The PDK used here is ASAP7 with modified .lib files: the timing, capacitance and power values were changed, while the .lef, .gds and wire RC files are unchanged. All results below are for the modified .lib, and differ from what the original PDK gives.

$ cat src/rtl/sat_addsub_arbiter.sv
// Round-robin arbiter sharing one 16-bit saturating add/sub datapath between NREQ requesters.
// Optional saturation event counter enabled by defining SATARB_SAT_CNT_EN.
module sat_addsub_arbiter #(
   parameter int unsigned NREQ = 4
) (
   input  logic                 clk,
   input  logic                 rst,
   input  logic [NREQ-1:0]      req_valid,
   output logic [NREQ-1:0]      req_ready,
   input  logic [16*NREQ-1:0]   req_a,
   input  logic [16*NREQ-1:0]   req_b,
   input  logic [NREQ-1:0]      req_sub,
   output logic                 rsp_valid,
   input  logic                 rsp_ready,
   output logic [1:0]           rsp_id,
   output logic [15:0]          rsp_sum,
   output logic                 rsp_pos_ovfl,
   output logic                 rsp_neg_ovfl,
   output logic                 rsp_zero
`ifdef SATARB_SAT_CNT_EN
   ,
   output logic [15:0]          sat_cnt
`endif
);

   localparam int unsigned DW  = 16;
   localparam int unsigned IDW = 2;

   logic [IDW-1:0] ptr;
   logic [IDW-1:0] gnt_idx;
   logic           found;
   logic [2:0]     cand;
   logic [3:0]     vld4;
   logic [3:0]     sub4;
   logic [3:0]     rdy4;
   logic           can_accept;
   logic           xfer;

   logic [DW-1:0]  op_a;
   logic [DW-1:0]  op_b;
   logic           op_sub;
   logic [DW-1:0]  b_eff;
   logic [DW-1:0]  raw_sum;
   logic           pos_ovfl;
   logic           neg_ovfl;
   logic [DW-1:0]  sat_sum;

   assign vld4       = 4'(req_valid);
   assign sub4       = 4'(req_sub);
   assign can_accept = ~rsp_valid | rsp_ready;

   // Rotating priority search starting at the RR pointer
   always_comb begin
      rdy4    = '0;
      gnt_idx = '0;
      found   = 1'b0;
      cand    = '0;
      if (!rst && can_accept) begin
         for (int k = 0; k < int'(NREQ); k++) begin
            cand = 3'(ptr) + 3'(k);
            if (cand >= 3'(NREQ))
               cand = cand - 3'(NREQ);
            if (!found && vld4[cand[1:0]]) begin
               found   = 1'b1;
               gnt_idx = cand[1:0];
            end
         end
      end
      if (found)
         rdy4[gnt_idx] = 1'b1;
   end

   assign req_ready = rdy4[NREQ-1:0];
   assign xfer      = found;

   // Shared datapath: overflow is judged on the effective (possibly inverted) B operand
   always_comb begin
      op_a     = req_a[DW*gnt_idx +: DW];
      op_b     = req_b[DW*gnt_idx +: DW];
      op_sub   = sub4[gnt_idx];
      b_eff    = op_sub ? ~op_b : op_b;
      raw_sum  = op_a + b_eff + DW'(op_sub);
      pos_ovfl = ~op_a[DW-1] & ~b_eff[DW-1] &  raw_sum[DW-1];
      neg_ovfl =  op_a[DW-1] &  b_eff[DW-1] & ~raw_sum[DW-1];
      if (pos_ovfl)
         sat_sum = 16'h7FFF;
      else if (neg_ovfl)
         sat_sum = 16'h8000;
      else
         sat_sum = raw_sum;
   end

   // Single-entry output buffer and RR pointer
   always_ff @(posedge clk) begin
      if (rst) begin
         ptr          <= '0;
         rsp_valid    <= 1'b0;
         rsp_id       <= '0;
         rsp_sum      <= '0;
         rsp_pos_ovfl <= 1'b0;
         rsp_neg_ovfl <= 1'b0;
         rsp_zero     <= 1'b0;
      end else if (xfer) begin
         ptr          <= (gnt_idx == IDW'(NREQ - 1)) ? '0 : gnt_idx + 2'd1;
         rsp_valid    <= 1'b1;
         rsp_id       <= gnt_idx;
         rsp_sum      <= sat_sum;
         rsp_pos_ovfl <= pos_ovfl;
         rsp_neg_ovfl <= neg_ovfl;
         rsp_zero     <= (sat_sum == '0);
      end else if (rsp_ready) begin
         rsp_valid    <= 1'b0;
      end
   end

`ifdef SATARB_SAT_CNT_EN
   // Sticky saturation event counter
   always_ff @(posedge clk) begin
      if (rst)
         sat_cnt <= '0;
      else if (xfer && (pos_ovfl || neg_ovfl) && (sat_cnt != 16'hFFFF))
         sat_cnt <= sat_cnt + 16'd1;
   end
`endif

endmodule

$ cat config.mk
export PLATFORM = asap7
export DESIGN_NAME = sat_addsub_arbiter
export DESIGN_NICKNAME = d
export VERILOG_FILES = /design/src/rtl/sat_addsub_arbiter.sv
export SDC_FILE = /design/constraint.sdc
export NUM_CORES = 1
export LEC_CHECK = 0
export ABC_AREA = 1
export BUFFER_PORTS_ARGS = -buffer_cell BUFx2_ASAP7_75t_R
export CORE_MARGIN = 1
export CORE_UTILIZATION = 40
export CORNER = WC
export CTS_CLUSTER_SIZE = 24
export DETAILED_ROUTE_END_ITERATION = 8
export GPL_TIMING_DRIVEN = 0
export SLEW_MARGIN = 20
export SYNTH_ARGS = -nofsm -noshare
export SYNTH_HDL_FRONTEND = slang
export SYNTH_SLANG_ARGS = --single-unit
export WC_NLDM_LIB_FILES = /design/modified/asap7sc7p5t_AO_RVT_SS_nldm_211120.lib /design/modified/asap7sc7p5t_INVBUF_RVT_SS_nldm_220122.lib /design/modified/asap7sc7p5t_OA_RVT_SS_nldm_211120.lib /design/modified/asap7sc7p5t_SIMPLE_RVT_SS_nldm_211120.lib /design/modified/asap7sc7p5t_SEQ_RVT_SS_nldm_220123.lib
$ cat constraint.sdc
# times in ps, capacitances in fF
create_clock -name clk -period 2610 [get_ports clk]
set_clock_uncertainty 15 [all_clocks]
set_input_delay 130.5 -clock clk [delete_from_list [all_inputs] [get_ports clk]]
set_output_delay 130.5 -clock clk [all_outputs]
set_load 5 [all_outputs]
$ cat asap7_excerpts/config.mk
# Some lines of asap7/config.mk
# A value set with ?= is a default, which the design's own settings replace.
export DONT_USE_CELLS          = *x1p*_ASAP7* *xp*_ASAP7*
export DONT_USE_CELLS          += SDF* ICG*
export PLACE_DENSITY ?= 0.60
export MIN_ROUTING_LAYER       ?= M2
export MIN_CLK_ROUTING_LAYER   ?= M4
export MAX_ROUTING_LAYER       ?= M7
$ cat asap7_excerpts/tech.lef
# Some lines of asap7/lef/asap7_tech_1x_201209.lef
LAYER M1
  TYPE ROUTING ;
  DIRECTION VERTICAL ;
  PITCH 0.036 ;
  WIDTH 0.018 ;
END M1
LAYER M2
  TYPE ROUTING ;
  DIRECTION HORIZONTAL ;
  WIDTH 0.018 ;
  PITCH 0.045 0.036 ;
END M2
LAYER M3
  TYPE ROUTING ;
  DIRECTION VERTICAL ;
  PITCH 0.036 ;
  WIDTH 0.018 ;
END M3
LAYER M4
  TYPE ROUTING ;
  DIRECTION HORIZONTAL ;
  PITCH 0.048 ;
  WIDTH 0.024 ;
END M4
LAYER M5
  TYPE ROUTING ;
  DIRECTION VERTICAL ;
  PITCH 0.048 ;
  WIDTH 0.024 ;
END M5
LAYER M6
  TYPE ROUTING ;
  DIRECTION HORIZONTAL ;
  PITCH 0.064 ;
  WIDTH 0.032 ;
END M6
LAYER M7
  TYPE ROUTING ;
  DIRECTION VERTICAL ;
  PITCH 0.064 ;
  WIDTH 0.032 ;
  TYPE ROUTING ;
  DIRECTION VERTICAL ;
END M7
# Some lines of asap7/lef/asap7sc7p5t_28_R_1x_220121a.lef
SITE asap7sc7p5t
  CLASS CORE ;
  SIZE 0.054 BY 0.270 ;
END asap7sc7p5t
$ cat asap7_excerpts/setRC.tcl
# Some lines of asap7/setRC.tcl
# kohm/um and fF/um, for estimates until the routed wires are extracted.
set_layer_rc -layer M2 -resistance 4.62311E-02 -capacitance 1.84542E-01
set_layer_rc -layer M3 -resistance 3.63251E-02 -capacitance 1.53955E-01
set_layer_rc -layer M4 -resistance 2.03083E-02 -capacitance 1.89434E-01
set_layer_rc -layer M5 -resistance 1.93005E-02 -capacitance 1.71593E-01
set_layer_rc -layer M6 -resistance 1.18619E-02 -capacitance 1.76146E-01
set_layer_rc -layer M7 -resistance 1.25311E-02 -capacitance 1.47030E-01
set_wire_rc -signal -resistance 3.23151E-02 -capacitance 1.73323E-01
set_wire_rc -clock -resistance 5.13971E-02 -capacitance 1.44549E-01
$ cat asap7_excerpts/modified/cells.lib
/* modified .lib (not the original values) */
/* Excerpt of the modified library that the flow read. It holds, for a selection of cell families,
   the type with the most total area after synthesis of the first run. It also covers part of the
   worst setup path after layout of the first run. Some of that path's arcs have their delay table,
   with only the index points near the path's slews and loads. Of an arc's conditions, only those
   that set its delay on the path are kept. Further tables are examples, with their first few index
   points only. Units and nominal conditions, the same in each file, are given once. Everything else
   is left out. */
/* /design/modified/asap7sc7p5t_AO_RVT_SS_nldm_211120.lib (modified) */
library (asap7sc7p5t_AO_RVT_SS_nldm_211120) {
  delay_model : table_lookup;
  capacitive_load_unit (1,ff);
  leakage_power_unit : "1pW";
  time_unit : "1ps";
  voltage_unit : "1V";
  nom_voltage : 0.63;
  lu_table_template (delay_template_7x7_x1) {
    variable_1 : input_net_transition;
    variable_2 : total_output_net_capacitance;
  }
  cell (AO21x1_ASAP7_75t_R) {
    area : 0.08748;
    pin (Y) {
      direction : output;
      function : "(A1 * A2) + (B)";
      timing () {
        related_pin : "A2";
        timing_sense : positive_unate;
        timing_type : combinational;
        cell_fall (delay_template_7x7_x1) {
          index_1 ("20, 40, 80, 160");
          index_2 ("0.72, 1.44, 2.88");
          values ( \
            "47.417, 54.0506, 65.5143", \
            "55.7557, 62.3014, 73.795", \
            "67.1311, 74.2048, 86.1567", \
            "82.7376, 90.208, 102.359" \
          );
        }
      }
    }
    pin (A1) {
      direction : input;
      capacitance : 0.349864;
    }
    pin (A2) {
      direction : input;
      capacitance : 0.359211;
    }
    pin (B) {
      direction : input;
      capacitance : 0.359816;
    }
  }
  cell (AOI21x1_ASAP7_75t_R) {
    area : 0.11664;
    leakage_power () {
      value : 1211.88;
    }
    pin (Y) {
      direction : output;
      function : "(!A1 * !B) + (!A2 * !B)";
    }
    pin (A1) {
      direction : input;
      capacitance : 0.700026;
    }
    pin (A2) {
      direction : input;
      capacitance : 0.602039;
    }
    pin (B) {
      direction : input;
      capacitance : 0.725118;
    }
  }
}
/* /design/modified/asap7sc7p5t_INVBUF_RVT_SS_nldm_220122.lib (modified) */
library (asap7sc7p5t_INVBUF_RVT_SS_nldm_211120) {
  lu_table_template (delay_template_7x7_x1) {
    variable_1 : input_net_transition;
    variable_2 : total_output_net_capacitance;
  }
  power_lut_template (power_template_7x7_x1) {
    variable_1 : input_transition_time;
    variable_2 : total_output_net_capacitance;
  }
  cell (BUFx2_ASAP7_75t_R) {
    area : 0.0729;
    leakage_power () {
      value : 1848.18;
    }
    pin (Y) {
      direction : output;
      function : "A";
    }
    pin (A) {
      direction : input;
      capacitance : 0.359615;
    }
  }
  cell (BUFx4f_ASAP7_75t_R) {
    area : 0.11664;
    pin (Y) {
      direction : output;
      function : "A";
      timing () {
        related_pin : "A";
        timing_sense : positive_unate;
        timing_type : combinational;
        cell_fall (delay_template_7x7_x1) {
          index_1 ("20, 40");
          index_2 ("5.76, 11.52, 23.04");
          values ( \
            "48.9746, 59.6009, 79.2628", \
            "58.4733, 69.0919, 88.5323" \
          );
        }
      }
    }
    pin (A) {
      direction : input;
      capacitance : 0.673515;
    }
  }
  cell (INVx1_ASAP7_75t_R) {
    area : 0.04374;
    leakage_power () {
      value : 523.297;
    }
    pin (Y) {
      direction : output;
      function : "!A";
      internal_power () {
        related_pin : "A";
        rise_power (power_template_7x7_x1) {
          index_1 ("5, 10, 20");
          index_2 ("0.72, 1.44");
          values ( \
            "0.116013, 0.117804", \
            "0.112696, 0.115249", \
            "0.108896, 0.110661" \
          );
        }
      }
    }
    pin (A) {
      direction : input;
      capacitance : 0.4688;
    }
  }
  cell (INVx2_ASAP7_75t_R) {
    area : 0.05832;
    pin (Y) {
      direction : output;
      function : "!A";
      timing () {
        related_pin : "A";
        timing_sense : negative_unate;
        timing_type : combinational;
        cell_rise (delay_template_7x7_x1) {
          index_1 ("40, 80");
          index_2 ("2.88, 5.76");
          values ( \
            "37.5018, 52.0769", \
            "50.1852, 70.7086" \
          );
        }
      }
    }
    pin (A) {
      direction : input;
      capacitance : 0.898582;
    }
  }
}
/* /design/modified/asap7sc7p5t_OA_RVT_SS_nldm_211120.lib (modified) */
library (asap7sc7p5t_OA_RVT_SS_nldm_211120) {
  lu_table_template (delay_template_7x7_x1) {
    variable_1 : input_net_transition;
    variable_2 : total_output_net_capacitance;
  }
  power_lut_template (power_template_7x7_x1) {
    variable_1 : input_transition_time;
    variable_2 : total_output_net_capacitance;
  }
  cell (OAI21x1_ASAP7_75t_R) {
    area : 0.11664;
    leakage_power () {
      value : 1527.37;
    }
    pin (Y) {
      direction : output;
      function : "(!A1 * !A2) + (!B)";
      timing () {
        related_pin : "A2";
        timing_sense : negative_unate;
        timing_type : combinational;
        cell_rise (delay_template_7x7_x1) {
          index_1 ("20, 40");
          index_2 ("0.72, 1.44, 2.88, 5.76, 11.52");
          values ( \
            "22.5065, 28.0341, 38.936, 60.7929, 104.223", \
            "27.389, 33.6402, 45.0682, 66.811, 110.269" \
          );
        }
      }
      internal_power () {
        related_pin : "B";
        when : "(!A1 * A2)";
        rise_power (power_template_7x7_x1) {
          index_1 ("5, 10");
          index_2 ("0.72, 1.44, 2.88");
          values ( \
            "0.239488, 0.242484, 0.245114", \
            "0.235231, 0.238221, 0.24246" \
          );
        }
      }
    }
    pin (A1) {
      direction : input;
      capacitance : 0.77118;
    }
    pin (A2) {
      direction : input;
      capacitance : 0.655775;
    }
    pin (B) {
      direction : input;
      capacitance : 0.87567;
    }
  }
}
/* /design/modified/asap7sc7p5t_SIMPLE_RVT_SS_nldm_211120.lib (modified) */
library (asap7sc7p5t_SIMPLE_RVT_SS_nldm_211120) {
  lu_table_template (delay_template_7x7_x1) {
    variable_1 : input_net_transition;
    variable_2 : total_output_net_capacitance;
  }
  power_lut_template (power_template_7x7_x1) {
    variable_1 : input_transition_time;
    variable_2 : total_output_net_capacitance;
  }
  cell (AND2x2_ASAP7_75t_R) {
    area : 0.08748;
    leakage_power () {
      value : 1490.58;
    }
    pin (Y) {
      direction : output;
      function : "(A * B)";
      timing () {
        related_pin : "A";
        timing_sense : positive_unate;
        timing_type : combinational;
        cell_rise (delay_template_7x7_x1) {
          index_1 ("80, 160");
          index_2 ("1.44, 2.88, 5.76");
          values ( \
            "67.1676, 75.9315, 91.2069", \
            "83.1804, 92.3445, 107.967" \
          );
        }
      }
    }
    pin (A) {
      direction : input;
      capacitance : 0.416171;
    }
    pin (B) {
      direction : input;
      capacitance : 0.456061;
    }
  }
  cell (FAx1_ASAP7_75t_R) {
    area : 0.20412;
    leakage_power () {
      value : 2241.77;
    }
    pin (CON) {
      direction : output;
      function : "(!A * !B) + (!A * !CI) + (!B * !CI)";
      timing () {
        related_pin : "CI";
        timing_sense : negative_unate;
        timing_type : combinational;
        when : "(!A * B)";
        cell_rise (delay_template_7x7_x1) {
          index_1 ("40, 80, 160");
          index_2 ("0.72, 1.44");
          values ( \
            "57.2385, 71.3107", \
            "73.4986, 90.2134", \
            "94.3311, 116.343" \
          );
        }
      }
    }
    pin (SN) {
      direction : output;
      function : "(A * B * !CI) + (A * !B * CI) + (!A * B * CI) + (!A * !B * !CI)";
    }
    pin (A) {
      direction : input;
      capacitance : 1.63098;
    }
    pin (B) {
      direction : input;
      capacitance : 1.78458;
    }
    pin (CI) {
      direction : input;
      capacitance : 1.35422;
    }
  }
  cell (NAND2x1_ASAP7_75t_R) {
    area : 0.08748;
    leakage_power () {
      value : 673.134;
    }
    pin (Y) {
      direction : output;
      function : "(!A) + (!B)";
    }
    pin (A) {
      direction : input;
      capacitance : 0.878654;
    }
    pin (B) {
      direction : input;
      capacitance : 0.878222;
    }
  }
  cell (NAND3x1_ASAP7_75t_R) {
    area : 0.16038;
    pin (Y) {
      direction : output;
      function : "(!A) + (!B) + (!C)";
      timing () {
        related_pin : "C";
        timing_sense : negative_unate;
        timing_type : combinational;
        cell_fall (delay_template_7x7_x1) {
          index_1 ("20, 40, 80");
          index_2 ("0.72, 1.44, 2.88");
          values ( \
            "22.1869, 26.4868, 34.8572", \
            "26.6769, 31.533, 40.5254", \
            "32.6721, 38.4344, 48.7741" \
          );
        }
      }
    }
    pin (A) {
      direction : input;
      capacitance : 1.14504;
    }
    pin (B) {
      direction : input;
      capacitance : 1.11255;
    }
    pin (C) {
      direction : input;
      capacitance : 1.06332;
    }
  }
  cell (NOR2x1_ASAP7_75t_R) {
    area : 0.08748;
    leakage_power () {
      value : 635.689;
    }
    pin (Y) {
      direction : output;
      function : "(!A * !B)";
      timing () {
        related_pin : "B";
        timing_sense : negative_unate;
        timing_type : combinational;
        cell_rise (delay_template_7x7_x1) {
          index_1 ("20, 40, 80");
          index_2 ("0.72, 1.44");
          values ( \
            "22.789, 29.321", \
            "28.2806, 37.0694", \
            "35.0745, 46.6338" \
          );
        }
      }
      internal_power () {
        related_pin : "B";
        rise_power (power_template_7x7_x1) {
          index_1 ("5, 10, 20");
          index_2 ("0.72, 1.44, 2.88");
          values ( \
            "0.182644, 0.185302, 0.186762", \
            "0.177747, 0.180936, 0.183603", \
            "0.173797, 0.176391, 0.180373" \
          );
        }
      }
    }
    pin (A) {
      direction : input;
      capacitance : 0.695752;
    }
    pin (B) {
      direction : input;
      capacitance : 0.707184;
    }
  }
  cell (OR2x2_ASAP7_75t_R) {
    area : 0.08748;
    leakage_power () {
      value : 1106.17;
    }
    pin (Y) {
      direction : output;
      function : "(A) + (B)";
      timing () {
        related_pin : "A";
        timing_sense : positive_unate;
        timing_type : combinational;
        cell_rise (delay_template_7x7_x1) {
          index_1 ("5, 10");
          index_2 ("1.44, 2.88");
          values ( \
            "31.5406, 37.9562", \
            "33.8174, 40.227" \
          );
        }
      }
    }
    pin (A) {
      direction : input;
      capacitance : 0.316933;
    }
    pin (B) {
      direction : input;
      capacitance : 0.32617;
    }
  }
  cell (XOR2x2_ASAP7_75t_R) {
    area : 0.16038;
    leakage_power () {
      value : 1612.85;
    }
    pin (Y) {
      direction : output;
      function : "(A * !B) + (!A * B)";
      timing () {
        related_pin : "A";
        timing_sense : positive_unate;
        timing_type : combinational;
        when : "!B";
        cell_rise (delay_template_7x7_x1) {
          index_1 ("5, 10, 20");
          index_2 ("1.44, 2.88, 5.76");
          values ( \
            "47.623, 56.4254, 71.5918", \
            "49.7229, 58.5064, 73.6621", \
            "53.3403, 62.1235, 77.2548" \
          );
        }
      }
    }
    pin (A) {
      direction : input;
      capacitance : 0.559188;
    }
    pin (B) {
      direction : input;
      capacitance : 0.594763;
    }
  }
}
/* /design/modified/asap7sc7p5t_SEQ_RVT_SS_nldm_220123.lib (modified) */
library (asap7sc7p5t_SEQ_RVT_SS_nldm_220123) {
  lu_table_template (delay_template_7x7) {
    variable_1 : input_net_transition;
    variable_2 : total_output_net_capacitance;
  }
  cell (DFFHQNx1_ASAP7_75t_R) {
    area : 0.2916;
    leakage_power () {
      value : 2959.35;
    }
    pin (QN) {
      direction : output;
      function : "IQN";
      timing () {
        related_pin : "CLK";
        timing_sense : non_unate;
        timing_type : rising_edge;
        cell_fall (delay_template_7x7) {
          index_1 ("40, 80");
          index_2 ("1.44, 2.88");
          values ( \
            "175.433, 201.078", \
            "196.269, 221.903" \
          );
        }
      }
    }
    pin (CLK) {
      direction : input;
      capacitance : 0.343911;
    }
    pin (D) {
      direction : input;
      capacitance : 0.404039;
    }
    ff (IQN,IQNN) {
      clocked_on : "CLK";
      next_state : "!D";
    }
  }
}
Results with the modified .lib:
The excerpt's cells in the synthesized netlist of the first run
- cells by type (cell type ; number ; area (µm²)):
    OAI21x1 ; 148 ; 17.263
    NOR2x1 ; 120 ; 10.498
    INVx1 ; 172 ; 7.523
    AOI21x1 ; 64 ; 7.465
    DFFHQNx1 ; 24 ; 6.998
    NAND2x1 ; 63 ; 5.511
    AND2x2 ; 29 ; 2.537
    BUFx2 ; 34 ; 2.479
    XOR2x2 ; 11 ; 1.764
    AO21x1 ; 14 ; 1.225
    NAND3x1 ; 4 ; 0.642
    FAx1 ; 2 ; 0.408
    INVx2 ; 7 ; 0.408
    BUFx4f ; 3 ; 0.350
    OR2x2 ; 3 ; 0.262
    types not in the excerpt (21) ; 147 ; 18.939
    all cells ; 845 ; 84.272

Worst setup path after layout of the first run, arc by arc
Loads are pin plus wire capacitance. Wire resistance can move a delay away from a plain table lookup.
- path type: reg-to-reg
- clock arrival at the launching flip-flop: 104.0 ps
- arc by arc (cell type ; timing arc ; transitions ; input wire delay (ps) ; slew at the input (ps) ; output load (fF) ; cell delay (ps) ; output arrival (ps)):
    DFFHQNx1 ; CLK -> QN ; rise -> fall ; 0.0 ; 52.4 ; 1.61 ; 184.8 ; 288.8
    BUFx12f ; A -> Y ; fall -> fall ; 0.1 ; 82.2 ; 10.71 ; 66.1 ; 355.1
    BUFx12f ; A -> Y ; fall -> fall ; 3.4 ; 31.0 ; 8.11 ; 46.4 ; 404.8
    OAI21x1 ; A1 -> Y ; fall -> rise ; 0.4 ; 21.0 ; 3.32 ; 43.3 ; 448.6
    NOR2x1 ; A -> Y ; rise -> fall ; 0.5 ; 70.8 ; 1.41 ; 49.9 ; 499.0
    AO21x1 ; A2 -> Y ; fall -> fall ; 0.1 ; 48.2 ; 0.46 ; 55.7 ; 554.8
    BUFx3 ; A -> Y ; fall -> fall ; 0.0 ; 19.4 ; 6.43 ; 53.5 ; 608.4
    INVx2 ; A -> Y ; fall -> rise ; 1.7 ; 41.4 ; 2.92 ; 38.0 ; 648.1
    OAI21x1 ; B -> Y ; rise -> fall ; 0.4 ; 44.4 ; 0.73 ; 26.3 ; 674.7
    BUFx4f ; A -> Y ; fall -> fall ; 0.1 ; 26.9 ; 8.34 ; 56.1 ; 730.9
    OAI21x1 ; B -> Y ; fall -> rise ; 0.7 ; 40.7 ; 6.94 ; 49.4 ; 781.0
    INVx2 ; A -> Y ; rise -> fall ; 0.9 ; 137.7 ; 1.38 ; 40.8 ; 822.7
    [5 not listed] ; -- ; -- ; -- ; -- ; -- ; -- ; --
    NOR2x1 ; A -> Y ; fall -> rise ; 0.3 ; 59.0 ; 1.78 ; 45.9 ; 1121.2
    NAND2x1 ; B -> Y ; rise -> fall ; 0.1 ; 53.8 ; 0.77 ; 26.5 ; 1147.7
    OAI21x1 ; A2 -> Y ; fall -> rise ; 0.1 ; 28.9 ; 2.79 ; 40.8 ; 1188.6
    INVx2 ; A -> Y ; rise -> fall ; 0.3 ; 63.2 ; 1.52 ; 30.1 ; 1219.1
    OAI21x1 ; A2 -> Y ; fall -> rise ; 0.1 ; 31.6 ; 7.45 ; 76.6 ; 1295.8
    INVx1 ; A -> Y ; rise -> fall ; 1.1 ; 142.5 ; 1.38 ; 58.3 ; 1355.1
    FAx1 ; CI -> CON ; fall -> rise ; 0.1 ; 64.5 ; 0.46 ; 61.6 ; 1416.9
    AND2x2 ; A -> Y ; rise -> rise ; 0.0 ; 89.2 ; 2.13 ; 73.1 ; 1490.0
    OAI21x1 ; B -> Y ; rise -> fall ; 0.3 ; 37.7 ; 0.77 ; 24.9 ; 1515.2
    NOR2x1 ; B -> Y ; fall -> rise ; 0.1 ; 25.5 ; 1.15 ; 28.5 ; 1543.8
    NAND3x1 ; C -> Y ; rise -> fall ; 0.1 ; 38.2 ; 0.72 ; 26.2 ; 1570.1
    OAI21x1 ; A2 -> Y ; fall -> rise ; 0.1 ; 28.8 ; 0.46 ; 22.5 ; 1592.7
- arrival: 1592.7 ps
- data required time: 2660.8 ps
- path slack: 1068.1 ps

Results with the modified .lib:
==> results by group, run 1 <==
Layout
  – Nets: roughly 1200
  – Fin cells: approximately 1100
  – Share of post-route cells with drive strength above 1: approximately 31%
  – Area Growth Syn to Fin: 18.1%
  – ANT cells: 0

Logic synthesis
  – Top cells by area, synth: OAI21x1 20%, NOR2x1 12%, INVx1 8.9%
  – Syn. warnings: 1
  – Synth unique cells: 36
  – Synthesized flop and latch total: 24
  – Share of the synthesized area in the top cell type: 20.5%
  – Post-Syn Area: 84.3 sq um
  – Syn_area_per_cell: ~0.10 sq um
  – Post-synthesis async set-or-reset flop share: 0%
  – Ys flop type: DFFHQNx1
  – Most frequent cells after synthesis: 172 x INVx1, 148 x OAI21x1, 120 x NOR2x1
  – Synthesized Nets: around 990
  – Synth area leader: OAI21x1
  – Most frequent cell after synthesis: INVx1
  – Post-synthesis sequential area ratio: 8.30%
  – Post-synthesis cell count: about 850

CTS
  – Reg clk slew, reported paths: between 50 and 60 ps
  – CTS Hold Bufs: 0
  – TritonCTS clock tree: done
  – Htree depth: 1
  – Root Driver: BUFx4
  – CTS buffer count: 3
  – Clock Sink Count: 24
  – Post_cts resized: 0
  – Postcts setup bufs: 0
  – Worst-case clock buffer depth: 2
  – Clock latency on the worst-skew pair: ~100 ps

Critical path
  – R2R Path Start: ptr[0]$_SDFFE_PP0P_
  – Worst setup startpoint: ptr[0]$_SDFFE_PP0P_
  – CP max FO: 10
  – CP required: approximately 2700 ps
  – Critical path's largest stage delay: around 180 ps
  – Worst Setup Path Type: register to register
  – Worst path slowest cell: DFFHQNx1
  – Most used cell, CP: OAI21x1
  – Crit path launch type: register
  – Crit path DAT: 1593 ps
  – FF-to-FF path depth: 28
  – Worst Setup End Kind: register

STA
  – Final Hold Viols: 0
  – Setup-failing EPs final: 0
  – Min Clock Period, post-route: 1542 ps
  – Unrepaired setup endpoints after global routing: no
  – Fmax: about 0.65 GHz
  – Slew HR: 38.3%
  – Period utilisation layout: just under 60%
  – Least-Margin Pin Slew: 198 ps
  – Setup TNS Final: 0 ps
  – Final Max Tran Viols: 0

Drt
  – Via count: 6924
  – Initial DRT Pass Iterations: 2
  – DRC: 0
  – Wire per inst: 1.79 um
  – Post-DRT Antenna Nets: 0
  – Vias per cell: 6.20
  – DRT iter0 DRCs: 76
  – Drt total wl: 2000 um

Run
  – Max_cap viols: 0

Floorplan
  – Core ar.: ~210 sq um
  – Core Rows: 53
  – Die Width: between 15 and 20 um
  – I/O pins: ~170
  – Die area: around 270 sq um
  – Die Y: about 17 um
  – Starting Density: 40.7%

GRT
  – GRT Util Overall: a little under a tenth
  – Number of global-route vias before repair: around 6800
  – Gr ovfl total: 0
  – First-pass GRT wire length: around 3200 um
  – Pin count of the biggest net entering global routing: 15

Placement
  – RePlAce Congestion: between 0.5 and 0.6
  – Post-DP HPWL: about 1800 um
  – Inst Count DP: roughly 1100
  – Port Buffers: ~160

Min path
  – Hold path start: rst
  – HP Class: input port to register
  – Worst Hold Depth: 3

Outcome
  – Status: complete, no violations
[critical path, delay by kind of cell (launching register included)]
kind	cells	cell delay, ps
flops	1	185
simple gates	9	387
buf+inv	9	458
compound gates	9	385
fa+ha+maj	1	62
[cells in the final DEF (no fill, tap or decap), drive strengths merged]
cell    instances
XOR2           11
AO221           1
NOR2          126
AND3           28
NAND3           4
AOI21          64
INV           181
BUF           226
NAND2          68
OAI22           9
AO21           14
AOI211         23
DFFHQN         24
OR3             3
OAI21         148
OA21           18
NOR3           12
FA              2
OR2             3
OA211           1
AO32            1
AND2           29
AOI22           5
XNOR2           6
AO22            4
[per-layer routing]
metal  up-vias  routed length, um  global-route usage (%)
M7           -                  0                       0
M6           0                  0                       0
M5           0                102                    2.32
M4          91                171                    2.99
M3         301                931                    18.5
M2        3532                795                    20.6
M1        3000                  -                       -
[sequential cells by signal (all words and copies together) (netlist names)]
| register | flops |
|---|---|
| rsp_sum | 16 |
| ptr | 2 |
| rsp_id | 2 |
| rsp_valid | 1 |
| rsp_pos_ovfl | 1 |
| rsp_zero | 1 |
| rsp_neg_ovfl | 1 |
[area by class of cell]
type | count | area [sq um]
clock buffers | 3 | 0.306
plain buffers | 61 | 5.67
well taps | 106 | 3.09
multi-input cells | 580 | 63.6
repair buffers | 162 | 11.8
fillers | 1314 | 108
flip-flops and latches | 24 | 7.00
inverters | 180 | 8.00
clock inverters | 1 | 0.0729
[final timing paths]
path                                           endpoint  slack [ps]
worst max-delay path              rsp_zero$_SDFFE_PP0P_        1068
worst min-delay path            rsp_sum[2]$_SDFFE_PP0P_          54
worst max register to register    rsp_zero$_SDFFE_PP0P_        1068
worst min register to register  rsp_sum[6]$_SDFFE_PP0P_         160
[kinds of logic (layout without fill, tap and decap cells)]
group                      count (synthesis)  after routing  synth area share [%]
DFF                                       24             24                  8.30
adders and majority gates                  2              2                 0.484
and+or+nand+nor                          273            273                  30.5
xor gates and xnor gates                  17             17                  3.25
AOI/OAI and AO/OA                        288            288                  41.2
buffers and inverters                    241            407                  16.2
[stage by stage]
stage          setup WS (ps)  instance area, sq um  utilization, %  hold WS (ps)
2_1_floorplan           1220                  84.3               -           151
3_3_place_gp            1076                  99.2            47.9           162
3_5_place_dp            1076                  99.2            47.9           158
4_1_cts                 1061                  99.6            48.1          53.4
5_1_grt                  988                  99.6            48.1          55.2
6_report                1068                  99.6            48.1          54.3
Power of run 1 is not shown: default switching activity piles up to over one toggle a cycle in this logic, so the estimate is an artifact.
==> run 2, diff against run 1 <==
PLACE_DENSITY = 0.66   (was not set)
clock period = 1335 ps   (was 2610 ps; I/O delays follow)
Results with the modified .lib:
==> run 2 against run 1 <==
The run now ends with negative setup slack unresolved. First-iteration DRC count shrank 37%. Count of clock-buffer cells in the layout is the same. Sequential cell count is the same. Register-to-register slack lost 1200 ps. Final cell count grew 3.1%. Non-clock buffer count grew 35. Via count grew 3.6%. Wire length grew 2.1%. Core utilization grew 3.4 points. Maximum frequency grew 5.8%. Die area is the same. Critical endpoint unchanged. Largest cell class unchanged.
==> results by group, run 2 (synthesized netlist as in run 1, its figures left out) <==
STA
  – Min Clock Period, post-route: 1457 ps
  – Setup-failing EPs final: 18
  – Period utilisation layout: 109%
  – Final WS setup: -122 ps
  – Fmax: around 0.7 GHz
  – Least-Margin Pin Slew: around 150 ps
  – Final Max Tran Viols: 0
  – Slew HR: 52.5%
  – Final Hold Viols: 0
  – Unrepaired setup endpoints after global routing: yes

GRT
  – GRT Util Overall: around 9.3%
  – Grt M4 use: approximately 3.0%
  – First-pass GRT wire length: between 3000 and 4000 um
  – Grt M3 use: a little under a fifth
  – Pin count of the biggest net entering global routing: 15
  – M2 GRT Util: 20.8%
  – Gr ovfl total: 0
  – Number of global-route vias before repair: roughly 7000
  – Top Usage Layer GRT: M2

Critical path
  – Worst Setup Path Type: register to register
  – Crit path launch type: register
  – CP max FO: 10
  – Worst path slowest cell: DFFHQNx1
  – Critical path's largest stage delay: approximately 200 ps
  – CP required: approximately 1400 ps
  – Most used cell, CP: OAI21x1
  – Worst Setup End Kind: register
  – Crit path DAT: roughly 1500 ps

Layout
  – Area Growth Syn to Fin: 26.4%
  – ANT cells: 0
  – Biggest registers after layout: rsp_sum x16, ptr x2, rsp_id x2
  – Most flop-heavy register: rsp_sum
  – Commonest non-fill, non-tap cell in the layout: BUFx2
  – Post-layout instance area: about 110 sq um
  – Nets: roughly 1200
  – Share of post-route cells with drive strength above 1: 36.2%
  – Commonest non-fill, non-tap cells in the layout: 191 x BUFx2, 160 x INVx1, 148 x OAI21x1
  – Largest register FFs: 16

Placement
  – RePlAce Congestion: around 0.57
  – Port Buffers: about 160
  – Post-DP Area: 99.4 sq um
  – Post-DP HPWL: 1770 um

Floorplan
  – I/O pins: between 150 and 200
  – Die Width: 16.5 um
  – Core ar.: ~210 sq um
  – Die Y: 16.5 um
  – Starting Density: between 40% and 50%
  – Core Rows: 53
  – Die area: 273 sq um

Outcome
  – Status: complete, but fails checks
  – Failing checks: negative setup slack

CTS
  – Htree depth: 1
  – TritonCTS clock tree: done
  – CTS buffer count: 3
  – Reg clk slew, reported paths: approximately 52 ps
  – Root Driver: BUFx4
  – Worst-case clock buffer depth: 2
  – Clock Sink Count: 24
  – Clock latency on the worst-skew pair: between 100 and 150 ps

Drt
  – Post-DRT Antenna Nets: 0
  – Vias per cell: a little over 6
  – DRT iter0 DRCs: 48
  – Drt total wl: approximately 2000 um
  – DRC: 0
  – Initial DRT Pass Iterations: 3
  – Wire per inst: ~1.8 um
  – Via count: 7170

Run
  – Max_cap viols: 0

Min path
  – HP Class: input port to register
[run 2: final timing paths]
kind / startpoint / to / slack (ps) / cells past startpoint
max: ptr[0]$_SDFFE_PP0P_ / rsp_zero$_SDFFE_PP0P_ / -122 / 29
min: rsp_ready / rsp_valid$_SDFFE_PP0P_ / 17 / 4
max reg2reg: ptr[0]$_SDFFE_PP0P_ / rsp_zero$_SDFFE_PP0P_ / -122 / 29
min reg2reg: rsp_sum[2]$_SDFFE_PP0P_ / rsp_sum[2]$_SDFFE_PP0P_ / 160 / 2
[run 2: repair_timing]
action / in CTS / in global routing
hold endpoints to repair: 4 / 0
hold buffers: 1 / 0
pin swaps: 39 / 16
setup buffers: 25 / 5
gates cloned: 6 / 0
gates resized for setup: 44 / 14
setup endpoints to repair: 19 / 19
[run 2: per-layer routing]
metal / vias to the layer above / routed length (um)
M4: 102 / 196
M5: 0 / 122
M1: 3070 / -
M3: 319 / 957
M7: - / 0
M2: 3679 / 767
M6: 0 / 0
[run 2: stage by stage]
stage,setup slack (ps),hold slack (ps),utilization [%],setup TNS [ps],instances
finish,-122,16.8,51.4,-1655,1152
global route,-201,15.9,51.4,-2858,1152
CTS,-125,16.6,50.9,-1470,1147
detailed placement,-184,123,48.0,-2875,1113
global placement,-171,124,48.0,-2645,1113
floorplan,-31.1,113,-,-86.5,845
[run 2: layout make-up]
type	count	area [sq um]
flip-flops and latches	24	7.00
fillers	1207	101
inverters	180	8.24
clock buffers	3	0.306
well taps	106	3.09
clock inverters	1	0.0729
multi-input cells	580	64.7
plain buffers	59	6.18
repair buffers	199	16.9
[run 2: worst max-delay path, delay by kind of cell (launching register included)]
kind / cells / cell delay, ps
AO/OA/AOI/OAI: 10 / 355
buffers and inverters: 10 / 506
flip-flops: 1 / 195
AND/OR/NAND/NOR: 9 / 337
Power of run 2 is left out for the same reason.
==> run 3, diff against run 2 <==
SETUP_SLACK_MARGIN = 10.0   (was not set)
Results with the modified .lib:
==> run 3 against run 2 <==
The run still ends with negative setup slack unresolved. Non-clock buffer count rose by 5. Die area did not move. Critical endpoint unchanged. First-iteration DRC count rose by 92%. Global-route usage rose by 0.15 points. Wire length rose by 2.6%. Worst setup slack improved by 34 ps. Sequential cell count did not move. Count of clock-buffer cells in the layout did not move. Critical path depth fell by 2. Core utilization rose by 0.70 points. Final area rose by 1.4%.
==> results by group, run 3 (synthesized netlist as in run 1, its figures left out) <==
Outcome
  – Status: complete, but fails checks
  – Failing checks: negative setup slack

CTS
  – Clock latency on the worst-skew pair: between 100 and 150 ps
  – Reg clk slew, reported paths: 53 ps
  – Clock Sink Count: 24
  – Htree depth: 1
  – Root Driver: BUFx4
  – CTS buffer count: 3
  – TritonCTS clock tree: done
  – Worst-case clock buffer depth: 2

STA
  – Setup-failing EPs final: 18
  – Final Max Tran Viols: 0
  – Least-Margin Pin Slew: ~160 ps
  – Period utilisation layout: 107%
  – Min Clock Period, post-route: approximately 1400 ps
  – Final Hold Viols: 0
  – Fmax: between 0.7 and 0.8 GHz
  – Slew HR: 51.0%
  – Unrepaired setup endpoints after global routing: yes
  – Final WS setup: -87.9 ps

Layout
  – FILL cells: roughly 1200
  – Most flop-heavy register: rsp_sum
  – Largest register FFs: 16
  – Share of post-route cells with drive strength above 1: about 37%
  – Commonest non-fill, non-tap cells in the layout: 187 x BUFx2, 155 x INVx1, 148 x OAI21x1
  – Biggest registers after layout: rsp_sum x16, ptr x2, rsp_id x2
  – Fin cells: 1157
  – Commonest non-fill, non-tap cell in the layout: BUFx2
  – Area Growth Syn to Fin: 28.1%
  – ANT cells: 0
  – Nets: about 1200

Floorplan
  – Die Width: 16.5 um
  – I/O pins: between 150 and 200
  – Core Rows: 53
  – Die area: about 270 sq um
  – Starting Density: between 40% and 50%
  – Core ar.: slightly above 200 sq um
  – Die Y: approximately 17 um

Drt
  – DRT iter0 DRCs: just over 90
  – Via count: between 7000 and 8000
  – Vias per cell: ~6.3
  – Wire per inst: approximately 1.8 um
  – Post-DRT Antenna Nets: 0
  – Drt total wl: approximately 2100 um
  – DRC: 0
  – Initial DRT Pass Iterations: 3

Critical path
  – Worst Setup Path Type: register to register
  – Most used cell, CP: OAI21x1
  – Worst Setup End Kind: register
  – Critical path's largest stage delay: around 190 ps
  – CP max FO: 10
  – Crit path launch type: register
  – Crit path DAT: approximately 1500 ps
  – CP required: between 1000 and 1500 ps
  – Slack of the worst reg-to-reg path: -88 ps
  – Worst path slowest cell: DFFHQNx1

Placement
  – Post-DP HPWL: around 1800 um
  – Port Buffers: around 160
  – RePlAce Congestion: ~0.57
  – Inst Count DP: approximately 1100

GRT
  – Number of global-route vias before repair: 7050
  – First-pass GRT wire length: 3330 um
  – Gr ovfl total: 0
  – Pin count of the biggest net entering global routing: 15
  – GRT Util Overall: about a tenth

Min path
  – HP Class: input port to register

Run
  – Max_cap viols: 0
run 3: what timing repair did:
| action | 4_1_cts | 5_1_grt |
|---|---|---|
| pin swaps | 43 | 33 |
| hold buffers | 1 | 0 |
| hold endpoints to repair | 4 | 0 |
| gates resized for setup | 56 | 18 |
| cloned | 8 | 0 |
| setup endpoints to repair | 19 | 19 |
| setup buffers | 31 | 7 |
run 3: final timing paths:
path,from,to,depth (start not counted)
worst min register to register,rsp_pos_ovfl$_SDFFE_PP0P_,rsp_pos_ovfl$_SDFFE_PP0P_,2
worst max-delay path,ptr[0]$_SDFFE_PP0P_,rsp_zero$_SDFFE_PP0P_,27
worst min-delay path,rsp_ready,rsp_valid$_SDFFE_PP0P_,4
worst max register to register,ptr[0]$_SDFFE_PP0P_,rsp_zero$_SDFFE_PP0P_,27
run 3: final cells by class:
type | count | area [sq um] | share of cell area (%)
buffer | 54 | 6.28 | 5.82
clock inverter | 1 | 0.0729 | 0.0675
sequential | 24 | 7.00 | 6.48
inverter | 180 | 8.35 | 7.74
tap | 106 | 3.09 | 2.86
clock buffer | 3 | 0.306 | 0.284
timing repair buffer | 209 | 18.2 | 16.9
multi-input combinational | 580 | 64.6 | 59.8
run 3: per-stage QoR:
| step | TNS [ps] | worst slack, ps | instance area, sq um | hold slack [ps] | utilization [%] |
|---|---|---|---|---|---|
| 2_1_floorplan | -86.5 | -31.1 | 84.5 | 113 | - |
| 3_3_place_gp | -2623 | -171 | 99.4 | 123 | 48.0 |
| 3_5_place_dp | -2809 | -182 | 99.4 | 124 | 48.0 |
| 4_1_cts | -1006 | -88.7 | 107 | 17.0 | 51.5 |
| 5_1_grt | -2111 | -160 | 108 | 15.2 | 52.1 |
| 6_report | -913 | -87.9 | 108 | 15.5 | 52.1 |
run 3: worst max-delay path: cells and delay by family (launching register included):
| family | cells | cell delay, ps |
|---|---|---|
| simple gates | 12 | 496 |
| buf+inv | 8 | 457 |
| compound gates | 7 | 216 |
| flops | 1 | 191 |
run 3: routing by layer:
| layer | wire (um) | track usage (%) | part of all wire [%] | vias to the layer above |
|---|---|---|---|---|
| M4 | 192 | 2.99 | 9.2 | 85 |
| M3 | 1000 | 19.2 | 48 | 321 |
| M1 | - | - | - | 3079 |
| M7 | 0 | 0 | 0 | - |
| M2 | 800 | 21.2 | 38 | 3802 |
| M5 | 103 | 2.25 | 4.9 | 0 |
| M6 | 0 | 0 | 0 | 0 |
Power of run 3 is left out for the same reason.
